==> src/rtl/debounce_pkg.sv <==
// rtl/debounce_pkg.sv - shared types and width helpers for the switch debouncer
package debounce_pkg;

    typedef enum logic [1:0] {ZERO, WAIT1, ONE, WAIT0} db_state_t;

    localparam int unsigned N_CH_DEF     = 4;
    localparam int unsigned TICK_M_DEF   = 100000;
    localparam int unsigned N_STABLE_DEF = 4;

    // Counter width for a range of n values; never narrower than one bit.
    function automatic int unsigned width_of(input int unsigned n);
        return (n < 2) ? 1 : $clog2(n);
    endfunction

endpackage

==> src/rtl/debounce_ctrl_if.sv <==
// rtl/debounce_ctrl_if.sv - raw switch inputs and debounced outputs of debounce_ctrl
interface debounce_ctrl_if
    import debounce_pkg::*;
#(
    parameter int unsigned N_CH = N_CH_DEF
);
    logic            en;
    logic [N_CH-1:0] sw;
    logic [N_CH-1:0] db_level;
    logic [N_CH-1:0] db_rise;
    logic [N_CH-1:0] db_fall;
    logic            sample_tick;

    modport master (output en, sw, input db_level, db_rise, db_fall, sample_tick);
    modport slave  (input en, sw, output db_level, db_rise, db_fall, sample_tick);
endinterface

==> src/rtl/debounce_channel.sv <==
// rtl/debounce_channel.sv - synchronizer, qualification FSM and edge pulses for one switch
module debounce_channel
    import debounce_pkg::*;
#(
    parameter int unsigned N_STABLE = N_STABLE_DEF
) (
    input  logic clk,
    input  logic reset,
    input  logic tick_i,
    input  logic sw_i,
    output logic level_o,
    output logic rise_o,
    output logic fall_o
);
    localparam int unsigned   CW       = width_of(N_STABLE + 1);
    localparam logic [CW-1:0] CNT_LAST = CW'(N_STABLE);

    logic [1:0]    sync_q;
    logic          sw_s;
    db_state_t     state_q, state_d;
    logic [CW-1:0] cnt_q, cnt_d, cnt_inc;
    logic          level_q, rise_q, fall_q;

    assign sw_s    = sync_q[1];
    assign cnt_inc = cnt_q + 1'b1;

    // A reversal is tested before the tick so it always wins over a coincident tick.
    always_comb begin
        state_d = state_q;
        cnt_d   = cnt_q;
        case (state_q)
            ZERO: if (sw_s) begin
                state_d = WAIT1;
                cnt_d   = '0;
            end
            WAIT1: if (!sw_s) begin
                state_d = ZERO;
                cnt_d   = '0;
            end else if (tick_i) begin
                cnt_d = cnt_inc;
                if (cnt_inc == CNT_LAST) begin
                    state_d = ONE;
                    cnt_d   = '0;
                end
            end
            ONE: if (!sw_s) begin
                state_d = WAIT0;
                cnt_d   = '0;
            end
            WAIT0: if (sw_s) begin
                state_d = ONE;
                cnt_d   = '0;
            end else if (tick_i) begin
                cnt_d = cnt_inc;
                if (cnt_inc == CNT_LAST) begin
                    state_d = ZERO;
                    cnt_d   = '0;
                end
            end
            default: begin
                state_d = ZERO;
                cnt_d   = '0;
            end
        endcase
    end

    always_ff @(posedge clk or posedge reset) begin
        if (reset) begin
            sync_q  <= '0;
            state_q <= ZERO;
            cnt_q   <= '0;
            level_q <= 1'b0;
            rise_q  <= 1'b0;
            fall_q  <= 1'b0;
        end else begin
            sync_q  <= {sync_q[0], sw_i};
            state_q <= state_d;
            cnt_q   <= cnt_d;
            level_q <= (state_d == ONE) || (state_d == WAIT0);
            rise_q  <= (state_q == WAIT1) && (state_d == ONE);
            fall_q  <= (state_q == WAIT0) && (state_d == ZERO);
        end
    end

    assign level_o = level_q;
    assign rise_o  = rise_q;
    assign fall_o  = fall_q;

endmodule

==> src/rtl/debounce_ctrl.sv <==
// rtl/debounce_ctrl.sv - multi-channel debouncer sharing one sample-tick prescaler
module debounce_ctrl
    import debounce_pkg::*;
#(
    parameter int unsigned N_CH     = N_CH_DEF,
    parameter int unsigned TICK_M   = TICK_M_DEF,
    parameter int unsigned N_STABLE = N_STABLE_DEF
) (
    input  logic            clk,
    input  logic            reset,
    debounce_ctrl_if.slave  bus
);
    localparam int unsigned   PW     = width_of(TICK_M);
    localparam logic [PW-1:0] P_LAST = PW'(TICK_M - 1);

    logic [PW-1:0]   presc_q, presc_d;
    logic            tick;
    logic [N_CH-1:0] level_w, rise_w, fall_w;

    assign tick = bus.en && (presc_q == P_LAST);

    always_comb begin
        presc_d = presc_q;
        if (bus.en) begin
            presc_d = tick ? '0 : presc_q + 1'b1;
        end
    end

    always_ff @(posedge clk or posedge reset) begin
        if (reset) begin
            presc_q <= '0;
        end else begin
            presc_q <= presc_d;
        end
    end

    for (genvar g = 0; g < N_CH; g++) begin : g_ch
        debounce_channel #(
            .N_STABLE (N_STABLE)
        ) u_ch (
            .clk     (clk),
            .reset   (reset),
            .tick_i  (tick),
            .sw_i    (bus.sw[g]),
            .level_o (level_w[g]),
            .rise_o  (rise_w[g]),
            .fall_o  (fall_w[g])
        );
    end

    assign bus.db_level    = level_w;
    assign bus.db_rise     = rise_w;
    assign bus.db_fall     = fall_w;
    assign bus.sample_tick = tick;

endmodule
==> src/flat_wrapper.sv <==
// flat-port wrapper written by rule: the top's interface ports become plain ports
module debounce_ctrl_flat import debounce_pkg::*;
#(
    parameter int unsigned N_CH     = N_CH_DEF,
    parameter int unsigned TICK_M   = TICK_M_DEF,
    parameter int unsigned N_STABLE = N_STABLE_DEF
)
  (clk, reset, bus_en, bus_sw, bus_db_level, bus_db_rise, bus_db_fall, bus_sample_tick);
  debounce_ctrl_if #(.N_CH(N_CH)) bus_i ();
  input  logic clk;
  input  logic reset;
  input wire logic [$bits(bus_i.en)-1:0] bus_en;
  input wire logic [$bits(bus_i.sw)-1:0] bus_sw;
  output wire logic [$bits(bus_i.db_level)-1:0] bus_db_level;
  output wire logic [$bits(bus_i.db_rise)-1:0] bus_db_rise;
  output wire logic [$bits(bus_i.db_fall)-1:0] bus_db_fall;
  output wire logic [$bits(bus_i.sample_tick)-1:0] bus_sample_tick;
  assign bus_i.en = bus_en;
  assign bus_i.sw = bus_sw;
  assign bus_db_level = bus_i.db_level;
  assign bus_db_rise = bus_i.db_rise;
  assign bus_db_fall = bus_i.db_fall;
  assign bus_sample_tick = bus_i.sample_tick;
  debounce_ctrl #(.N_CH(N_CH), .TICK_M(TICK_M), .N_STABLE(N_STABLE)) u_core (.clk(clk), .reset(reset), .bus(bus_i));
endmodule
==> config.mk <==
export PLATFORM = ihp-sg13g2
export DESIGN_NAME = debounce_ctrl_flat
export DESIGN_NICKNAME = d
export VERILOG_FILES = /design/src/rtl/debounce_pkg.sv /design/src/rtl/debounce_ctrl_if.sv /design/src/rtl/debounce_channel.sv /design/src/rtl/debounce_ctrl.sv /design/src/flat_wrapper.sv
export SDC_FILE = /design/constraint.sdc
export NUM_CORES = 1
export LEC_CHECK = 0
export BUFFER_PORTS_ARGS = -buffer_cell sg13g2_buf_2
export CAP_MARGIN = 25
export CORE_ASPECT_RATIO = 2
export CORE_UTILIZATION = 37
export CTS_CLUSTER_SIZE = 8
export DETAILED_ROUTE_END_ITERATION = 16
export GPL_TIMING_DRIVEN = 0
export HOLD_SLACK_MARGIN = 0.02
export PLACE_DENSITY = 0.66
export SLEW_MARGIN = 20
export SYNTH_ARGS = -nofsm -noshare
export SYNTH_HDL_FRONTEND = slang
export SYNTH_HIERARCHICAL = 1
export SYNTH_SLANG_ARGS = --single-unit
==> constraint.sdc <==
create_clock -name clk -period 2 [get_ports clk]
set_input_delay 0.1 -clock clk [delete_from_list [all_inputs] [get_ports clk]]
set_output_delay 0.1 -clock clk [all_outputs]
set_load 0.05 [all_outputs]
Yosys cells after proc, flatten, opt, wreduce, memory -nomap -nowiden
Cells that the tools add are included.
{"block": "totals", "out_inout_bits": 13, "ff_bits": 57}
{"block": "classes", "muxes": 65, "add_sub_neg": 5, "eq_ne": 33, "reduce_logical": 25}
{"cell": "$mux W3", "count": 24}
{"cell": "$mux W2", "count": 32}
{"cell": "$pmux W3 S4", "count": 4}
{"cell": "$eq A2 B2 Y1 const B", "count": 16}
{"cell": "$pmux W2 S4", "count": 4}
{"cell": "$add A17 B1 Y17 const B", "count": 1}
{"cell": "$eq A17 B17 Y1 const B", "count": 1}
{"cell": "$mux W17", "count": 1}
{"cell": "$logic_not A2 Y1", "count": 8}
{"cell": "$ne A2 B2 Y1 const B", "count": 8}
{"cell": "$add A3 B1 Y3 const B", "count": 4}
{"cell": "$eq A3 B3 Y1 const B", "count": 4}
{"cell": "$logic_and A1 B1 Y1", "count": 9}
{"cell": "$eq A2 B1 Y1 const B", "count": 4}
{"cell": "$reduce_and A2 Y1", "count": 4}
{"cell": "$logic_or A1 B1 Y1", "count": 4}

Logic depth before layout (Yosys ltp)
Gate-level depths: netlist of run 1.
{"block": "depth", "depth_word": 8, "mapped_depth": 6, "ltp_nobuf": 6}

Cells and area by module
The synthesis of run 1 kept the hierarchy.
{"module": "debounce_channel", "cells_per_inst": 36, "n_inst": 4, "seq_area_each_um2": 440.9, "area_per_inst_um2": 704.0}
{"module": "debounce_ctrl", "cells_per_inst": 73, "n_inst": 1, "seq_area_each_um2": 832.8, "area_per_inst_um2": 1435.2}

Worst setup path before layout of run 1
Ideal clock, no wire load.
{"block": "synth_timing", "path_kind": "register to register", "from": "register u_core.presc_q[13]", "to": "register u_core.g_ch[0].u_ch.level_q", "setup_time_ns": 0.122, "t_required_ns": 1.878, "synth_period_minus_slack_ns": 1.595, "setup_slack_ns": 0.405, "t_arrival_ns": 1.473, "path_stages_with_launch": 7, "path_buffers": 0, "path_cell_list": "dfrbpq_1 > or4_1 > nor4_1 > nor2b_2 > nand3_1 > nand2b_1 > mux2_1"}
{"block": "synth_between", "elab_chain_len": 7, "word_cells_on_any_way": 10}
{"element": "from (decl)", "line": "debounce_ctrl.sv:16", "rtl": "logic [PW-1:0] presc_q, presc_d;"}
{"element": "from (signal assigned)", "line": "debounce_ctrl.sv:33", "rtl": "presc_q <= presc_d;"}
{"element": "$eq A17 B17 Y1 (*)", "line": "debounce_ctrl.sv:20", "rtl": "assign tick = bus.en && (presc_q == P_LAST);"}
{"element": "$logic_and A1 B1 Y1 (*)", "line": "debounce_ctrl.sv:20"}
{"element": "via bus_sample_tick", "line": "flat_wrapper.sv:17", "rtl": "output wire logic [$bits(bus_i.sample_tick)-1:0] bus_sample_tick;"}
{"element": "$mux W2 (on tied branches)", "line": "debounce_channel.sv:53, debounce_channel.sv:39"}
{"element": "$mux W2 (on tied branches)", "line": "debounce_channel.sv:50, debounce_channel.sv:36"}
{"element": "$pmux W2 S4 (*)", "line": "debounce_channel.sv:31", "rtl": "case (state_q)"}
{"element": "$eq A2 B2 Y1", "line": "debounce_channel.sv:79", "rtl": "level_q <= (state_d == ONE) || (state_d == WAIT0);"}
{"element": "$logic_or A1 B1 Y1 (*)", "line": "debounce_channel.sv:79"}
{"element": "to (signal assigned)", "line": "debounce_channel.sv:79"}
{"element": "to (decl)", "line": "debounce_channel.sv:22", "rtl": "logic level_q, rise_q, fall_q;"}
Mark *: on every way through the listed nets, which the timed path passes. The rest lies on a longest branch.
A chain may end at the register's enable or synchronous reset.

Worst setup path in the final report of run 1
{"block": "layout_timing", "from": "register u_core.presc_q[13]", "to": "register u_core.g_ch[1].u_ch.level_q"}
{"block": "layout_between", "elab_chain_len": 7, "word_cells_on_any_way": 10}
{"element": "$eq A17 B17 Y1 (*)", "line": "debounce_ctrl.sv:20"}
{"element": "$logic_and A1 B1 Y1 (*)", "line": "debounce_ctrl.sv:20"}
{"element": "$mux W2 (on tied branches)", "line": "debounce_channel.sv:53, debounce_channel.sv:39"}
{"element": "$mux W2 (on tied branches)", "line": "debounce_channel.sv:50, debounce_channel.sv:36"}
{"element": "$pmux W2 S4 (*)", "line": "debounce_channel.sv:31"}
{"element": "$eq A2 B2 Y1", "line": "debounce_channel.sv:79"}
{"element": "$logic_or A1 B1 Y1 (*)", "line": "debounce_channel.sv:79"}
{"element": "to (signal assigned)", "line": "debounce_channel.sv:79"}
{"element": "to (decl)", "line": "debounce_channel.sv:22"}
Every way passes the cells marked *; elsewhere a longest branch is shown, timed or not.

==> impl_results.md, run 1 <==
* CP startpoint: u_core/presc_q[13]$_DFFE_PP0P_
* Rel. slew slack at 86.28%
* Area Growth Syn to Fin at 12.68%
* Critical path's largest stage delay at 0.21 ns
* Ports at 20
* Hold WC Path Type: input port to register
* Avg Cell Area, Syn at 19.59 um2
* Post-synthesis cell area at 4251 um2
* PortBufs at 19
* Initial Util at 38.27%
* Max clock buf depth at 2
* Fin. Hold Viols at 0
* Layout cell share with drive strength beyond 1 at 11.45%
* Setup crit end kind: register
* Remaining DRCs at 0
* Ranking of synthesized cells by area: dfrbpq_1 61%, nand3_1 6.0%, xnor2_1 5.5%
* Core area at 11110 um2
* Mapped Cells at 217
* H-Tree Depth at 3
* Slew @ Worst Pin at 0.3440 ns
* Pins over their fanout limit at 0
* Max cap viols at 0
* Via/cell ratio at 6.550
* Hold path cells at 2
* Clk sinks at 53
* Reg2reg path depth at 9
* GRT Util Overall at 4.639%
* YS warnings at 8
* Final wirelength at 6323 um
* CTS Buf Count at 9
* Peak VDD IR at 4997 uV
* Main combinational cell family by area after synthesis: simple AND/OR/NAND/NOR gates
* HPWL after DPL at 4707 um
* Slew Limit Fails at 0
* Initial antenna violation count at 0
* Reg clk slew, reported paths at 0.03 ns
* Grt ovf at 0
* Gpl congestion at 0.4515
* Capturing point of the worst reg2reg path: u_core/g_ch[1].u_ch/level_o$_DFF_PP0_
* Crit path cell chain: or4_1 > nor4_1 > nor2b_2 > buf_1 > buf_1 > buf_1 > nand3_1 > nand2b_1 > mux2_1
* Mux contribution to synthesized area at 1.707%
* CTS tree: done
* Most frequent cell on the critical path: buf_1
* CP required at 2.06 ns
* Vias in the first global route at 1578
* Tcrit/Tclk final at 89.96%
* Iteration count of the initial detailed-routing pass at 4
* Setup CP Type: register to register
* Status: finished clean
* Final ANT Viol Nets at 0
* Diodes inserted at 0
* Root Buffer: buf_8
* Pre-CTS setup slack at 0.1923 ns
* Final setup viols at 0
* Post-synthesis simple-gate area fraction at 25.44%
* Post-Syn Nets at 224
* Total Nets Final at 268
* WHS Endpoint: u_core/presc_q[0]$_DFFE_PP0P_
* Cts repair resizes at 0
* RSZ-0062 raised after global routing: no
* Synth top area share at 61.08%
* Yosys reg bits at 53
* Post-CTS setup buffer count at 0
* Tap Count at 0
* R2R Path Start: u_core/presc_q[13]$_DFFE_PP0P_
* Slowest-stage cell, CP: or4_1
* Setup TNS at 0 ns
* Synth cell types at 25
* Hold Startpoint: bus_en
* Worst reg-to-reg setup slack at 0.20 ns
* Top cell type by total area after synthesis: dfrbpq_1
* # hold bufs at CTS at 4
* Post-layout min period at 1.799 ns
* Compound-cell area share of the yosys netlist at 1.152%
* Post-synthesis xor/xnor area fraction at 7.512%
* Setup Skew at 0.004090 ns
* Worst-Skew Late Latency at 0.18 ns
* Crit path DAT at 1.86 ns
* Power Density at 474.7 nW/um2
* Full die area at 20670 um2
* Sequential fraction of the synthesis area at 61.08%
* Crit path setup slack, layout at 0.2009 ns
* First-pass GRT wire length at 10200 um
* Startpoint types: register
* Die Ht at 186.6 um
* LEAKAGE at 413.9 nW
* Routed len/inst at 24.13 um
* Largest net degree at the start of global routing at 9
* Iter 0 DRT Violations at 73
* Critical Path Fanout Max at 8
* Fmax achieved at 555.8 MHz
* Die span in x at 110.8 um
* Row count at 39
* Via count at 1716
[layer usage]
| layer | track usage, % | wire (um) | vias to the layer above |
|---|---|---|---|
| Metal1 | - | - | 900 |
| Metal2 | 14.58 | 4017 | 765 |
| Metal3 | 5.200 | 2044 | 51 |
| Metal4 | 0.1180 | 261 | 0 |
| Metal5 | 0 | 0 | - |
[cells in the final DEF, fill, tap and decap left out, types with 4 or more instances in the layout]
cell type	instances
nand2_1	10
nand3_1	28
buf_8	9
mux2_1	4
nor3_1	6
dlygate4sd3_1	4
nand4_1	17
buf_1	11
inv_1	26
and3_1	4
or4_1	10
buf_2	19
nor2b_1	8
nand2b_1	5
xnor2_1	16
nor4_1	4
and2_1	4
xor2_1	6
nor2_1	8
dfrbpq_1	53
[worst max-delay path by stage]
stage	cells past startpoint	endpoint	slack (ns)
5_1_grt	9	u_core/g_ch[2].u_ch/level_o$_DFF_PP0_	0.06
6_report	9	u_core/g_ch[1].u_ch/level_o$_DFF_PP0_	0.20
3_3_place_gp	6	u_core/g_ch[3].u_ch/level_o$_DFF_PP0_	0.31
2_1_floorplan	6	u_core/g_ch[0].u_ch/level_o$_DFF_PP0_	0.40
4_1_cts	9	u_core/g_ch[1].u_ch/level_o$_DFF_PP0_	0.17
3_5_place_dp	9	u_core/g_ch[1].u_ch/level_o$_DFF_PP0_	0.19
[flip-flops by register name, summed over array words and instances, names as in the netlist]
name	count
u_core/g_ch.u_ch/sync_q	8
u_core/g_ch.u_ch/level_o	4
u_core/g_ch.u_ch/state_q	4
u_core/presc_q	17
u_core/g_ch.u_ch/fall_o	4
u_core/g_ch.u_ch/rise_o	4
u_core/g_ch.u_ch/cnt_q	12
[Yosys cell counts]
cell / number
dfrbpq_1: 53
nand3_1: 28
inv_1: 23
nand4_1: 17
xnor2_1: 16
nand2_1: 10
or4_1: 10
nor2_1: 8
nor2b_1: 8
nor3_1: 6
xor2_1: 6
nand2b_1: 5
and2_1: 4
and3_1: 4
mux2_1: 4
nor4_1: 4
a21oi_1: 2
o21ai_1: 2
a21o_1: 1
and4_1: 1
buf_1: 1
nand3b_1: 1
nor2b_2: 1
or2_2: 1
or3_1: 1
[report_power, final]
part | internal, mW | switching [mW] | total [mW]
Sequential | 1.53 | 0.0517 | 1.58
Combinational | 0.0566 | 0.0497 | 0.106
Clock | 0.336 | 0.253 | 0.589
[layout make-up]
class                           instances  area [um2]
Buffer                                  1       7.258
Clock inverter                          3       16.33
Timing Repair Buffer                   33       310.3
Sequential cell                        53        2596
Clock buffer                            9       212.3
Fill cell                             683        6320
Inverter                               23       125.2
Multi-Input combinational cell        140        1522
[cell families after synthesis]
group           count (synthesis)
compound gates                  5
xor+xnor                       22
buf+inv                        24
flops                          53
mux                             4
simple gates                  109
[through the flow]
step	std cells	util [%]	cell area, um2	total power [mW]	hold WS, ns
2_1_floorplan	217	-	4251	1.658	0.1322
3_3_place_gp	236	39.82	4424	1.688	0.1856
3_5_place_dp	246	40.47	4496	1.695	0.1885
4_1_cts	262	43.12	4790	2.296	0.08546
5_1_grt	262	43.12	4790	2.358	0.07997
6_report	262	43.12	4790	2.274	0.09999
[critical path: cells and delay by family (launching register included)]
| family | cells | cell delay, ns |
|---|---|---|
| simple gates | 5 | 0.89 |
| buf+inv | 3 | 0.45 |
| flops | 1 | 0.20 |
| mux | 1 | 0.15 |
Power figures use the tool's default switching activity.
==> run 2: changes to the inputs <==
--- a/config.mk
+++ b/config.mk
@@ -7,13 +7,15 @@
 export LEC_CHECK = 0
 export BUFFER_PORTS_ARGS = -buffer_cell sg13g2_buf_2
 export CAP_MARGIN = 25
+export CELL_PAD_IN_SITES_DETAIL_PLACEMENT = 1
+export CELL_PAD_IN_SITES_GLOBAL_PLACEMENT = 1
 export CORE_ASPECT_RATIO = 2
 export CORE_UTILIZATION = 37
 export CTS_CLUSTER_SIZE = 8
 export DETAILED_ROUTE_END_ITERATION = 16
 export GPL_TIMING_DRIVEN = 0
 export HOLD_SLACK_MARGIN = 0.02
-export PLACE_DENSITY = 0.66
+export PLACE_DENSITY = 0.77
 export SLEW_MARGIN = 20
 export SYNTH_ARGS = -nofsm -noshare
 export SYNTH_HDL_FRONTEND = slang
==> constraint.sdc (replaced) <==
create_clock -name clk -period 1.6 [get_ports clk]
set_input_delay 0.32 -clock clk [delete_from_list [all_inputs] [get_ports clk]]
set_output_delay 0.32 -clock clk [all_outputs]
set_load 0.05 [all_outputs]
==> impl_results.md, run 2 (synthesis gave the netlist of run 1 again) <==
* Status: finished clean
* Grt ovf at 0 (unchanged)
* Capturing point of the worst reg2reg path: u_core/g_ch[1].u_ch/level_o$_DFF_PP0_
* Net Sw Frac at 15.61% (+0.034 points)
* R2R Path Start: u_core/presc_q[13]$_DFFE_PP0P_
* Pins over their fanout limit at 0 (unchanged)
* Largest net degree at the start of global routing at 9 (unchanged)
* Initial antenna violation count at 0 (unchanged)
* Reg clk slew, reported paths at 0.03 ns (about the same)
* Ports at 20 (unchanged)
* Final wirelength at 6965 um (+10%)
* CP required at 1.66 ns (-0.40 ns)
* Worst-Skew Late Latency at 0.18 ns (about the same)
* CTS tree: done
* Crit path DAT at 1.58 ns (-0.28 ns)
* Remaining DRCs at 0 (unchanged)
* Buf+Inv Stages, Crit Path at 2 (-1)
* Gpl congestion at 0.4564 (+1.1%)
* Top Registers: u_core/presc_q: 17 flops, u_core/g_ch.u_ch/cnt_q: 12 flops, u_core/g_ch.u_ch/sync_q: 8 flops
* Full die area at 20670 um2 (unchanged)
* Delay-heaviest family, CP: simple AND/OR/NAND/NOR gates
* Reg power frac at 69.6% (+0.2 points)
* Initial Util at 38.27% (unchanged)
* First-pass GRT wire length at 11510 um (+13%)
* Fin. Hold Viols at 0 (unchanged)
* Max cap viols at 0 (unchanged)
* Tcrit/Tclk final at 94.97% (+5.0 points)
* Worst reg-to-reg setup slack at 0.08 ns (-0.12 ns)
* Row count at 39 (unchanged)
* Commonest non-fill, non-tap cell in the layout: dfrbpq_1
* Reported net switching power at 443.1 uW (+25%)
* Die span in x at 110.8 um (unchanged)
* Slew @ Worst Pin at 0.3464 ns (+0.002371 ns)
* Hold Startpoint: u_core/g_ch[2].u_ch/sync_q[0]$_DFF_PP0_
* Startpoint types: register
* GRT Util Overall at 5.152% (+0.51 points)
* Placed Area at 4496 um2 (unchanged)
* Fmax achieved at 658.1 MHz (+18%)
* Layout cell share with drive strength beyond 1 at 15.67% (+4.2 points)
* Critical path's largest stage delay at 0.22 ns (about the same)
* WHS Endpoint: u_core/g_ch[2].u_ch/sync_q[1]$_DFF_PP0_
* Slew Limit Fails at 0 (unchanged)
* Area Growth Syn to Fin at 14.64%
* Peak VDD IR at 5207 uV (+4.2%)
* Fillers at 748 (+9.5%)
* Largest register FFs at 17 (unchanged)
* Power Density at 582.5 nW/um2 (+23%)
* Combinational share of power at 4.7% (about the same)
* Via/cell ratio at 6.369 (-2.8%)
* HPWL after DPL at 5202 um (+11%)
* Rel. slew slack at 86.18% (-0.095 points)
* Clock power share at 25.7% (-0.2 points)
* Vias in the first global route at 1746 (+11%)
* Final setup viols at 0 (unchanged)
* PortBufs at 19 (unchanged)
* Setup Skew at 0.003442 ns (-0.0006480 ns)
* Slowest-stage cell, CP: or4_1
* Pre-CTS setup slack at -0.2989 ns (-0.4912 ns)
* Crit path cell chain: or4_1 > nor4_2 > nor2b_2 > buf_8 > buf_8 > nand3_1 > nand2b_2 > mux2_1
* Biggest register: u_core/presc_q
* Reg2reg path depth at 8 (-1)
* Final ANT Viol Nets at 0 (unchanged)
* Tap Count at 0 (unchanged)
* Crit path setup slack, layout at 0.08043 ns (-0.1204 ns)
* Root Buffer: buf_8
* Finished Core Util at 43.87% (+0.75 points)
* Max clock buf depth at 2 (unchanged)
* Layout Cell Area excl Fill at 4873 um2 (+1.7%)
* Hold WC Path Type: register to register
* LEAKAGE at 389.1 nW (-6.0%)
* Die Ht at 186.6 um (unchanged)
* H-Tree Depth at 3 (unchanged)
* Total Nets Final at 274 (+2.2%)
* Setup crit end kind: register
* Most frequent cells in the layout: 48 x dfrbpq_1, 28 x nand3_1, 26 x inv_1
* Core area at 11110 um2 (unchanged)
* Worst hold slack at 0.1925 ns (+0.09252 ns)
* Most frequent cell on the critical path: buf_8
* Iteration count of the initial detailed-routing pass at 4 (unchanged)
* Setup TNS at 0 ns (unchanged)
* Critical Path Fanout Max at 8 (unchanged)
* Iter 0 DRT Violations at 118 (+62%)
* P_int at 2.395 mW (+25%)
* Post-layout min period at 1.520 ns (-0.2796 ns)
* Clk sinks at 53 (unchanged)
* CTS Buf Count at 9 (unchanged)
* Hold path cells at 0 (-2)
* Setup CP Type: register to register
* Via count at 1707 (-0.52%)
* Routed len/inst at 25.99 um (+7.7%)
* Diodes inserted at 0 (unchanged)
[run 2: cell count changes in the layout (fill, tap and decap cells not counted)]
cell           before  now
dlygate4sd3_1       4    0
nor4_1              4    3
buf_4               0    1
nand2b_1            5    2
buf_8               9   11
buf_1              11   18
nor4_2              0    1
nand2b_2            0    3
dfrbpq_2            0    5
dfrbpq_1           53   48
[run 2: worst register-to-register path: cells and delay by family (launching register included)]
family	cells	stage delay, ns
buffers and inverters	2	0.18
DFF	1	0.19
muxes	1	0.14
and+or+nand+nor	5	0.88
[run 2: power by group through the flow]
stage	combinational (mW)	sequential (mW)	clock, mW
floorplan	0.0988	1.97	0
detailed placement	0.131	1.99	0
finish	0.134	1.98	0.729
global route	0.149	1.98	0.794
global placement	0.122	1.99	0
CTS	0.135	1.98	0.753
[run 2: worst max-delay path by stage]
stage | start | endpoint | slack [ns] | cells past startpoint
6_report | u_core/presc_q[13]$_DFFE_PP0P_ | u_core/g_ch[1].u_ch/level_o$_DFF_PP0_ | 0.08 | 8
5_1_grt | u_core/presc_q[13]$_DFFE_PP0P_ | bus_sample_tick | -0.001 | 5
4_1_cts | u_core/presc_q[14]$_DFFE_PP0P_ | u_core/g_ch[1].u_ch/level_o$_DFF_PP0_ | 0.002 | 8
3_5_place_dp | bus_en | u_core/g_ch[1].u_ch/level_o$_DFF_PP0_ | -0.30 | 10
3_3_place_gp | bus_en | u_core/g_ch[0].u_ch/level_o$_DFF_PP0_ | -0.17 | 7
2_1_floorplan | u_core/presc_q[13]$_DFFE_PP0P_ | u_core/g_ch[0].u_ch/level_o$_DFF_PP0_ | 0.005 | 6
[run 2: timing repair]
action / 4_1_cts / 5_1_grt
resized for setup: 3 / 13
pin swaps: 2 / 6
setup buffers: 4 / 7
hold buffers: 0 / 0
endpoints found under the setup margin: 17 / 18
[run 2: final cells by class]
class | instances | area (um2) | area share (%)
multi-input cells | 140 | 1550 | 31.79
clock inverters | 3 | 16.33 | 0.3351
flip-flops and latches | 53 | 2605 | 53.46
repair buffers | 39 | 357.4 | 7.334
plain buffers | 1 | 7.258 | 0.1489
inverters | 23 | 125.2 | 2.569
clock buffers | 9 | 212.3 | 4.356
[run 2: metrics by stage]
stage          std cells  total power [mW]
6_report             268             2.839
5_1_grt              268             2.928
4_1_cts              261             2.863
3_5_place_dp         246             2.124
3_3_place_gp         236             2.110
2_1_floorplan        217             2.073
[run 2: metal layers]
| layer | up-vias | GRT usage [%] | wire length, um |
|---|---|---|---|
| Metal5 | - | 0 | 0 |
| Metal4 | 0 | 0 | 111 |
| Metal3 | 25 | 5.757 | 2197 |
| Metal2 | 778 | 16.35 | 4656 |
| Metal1 | 904 | - | - |
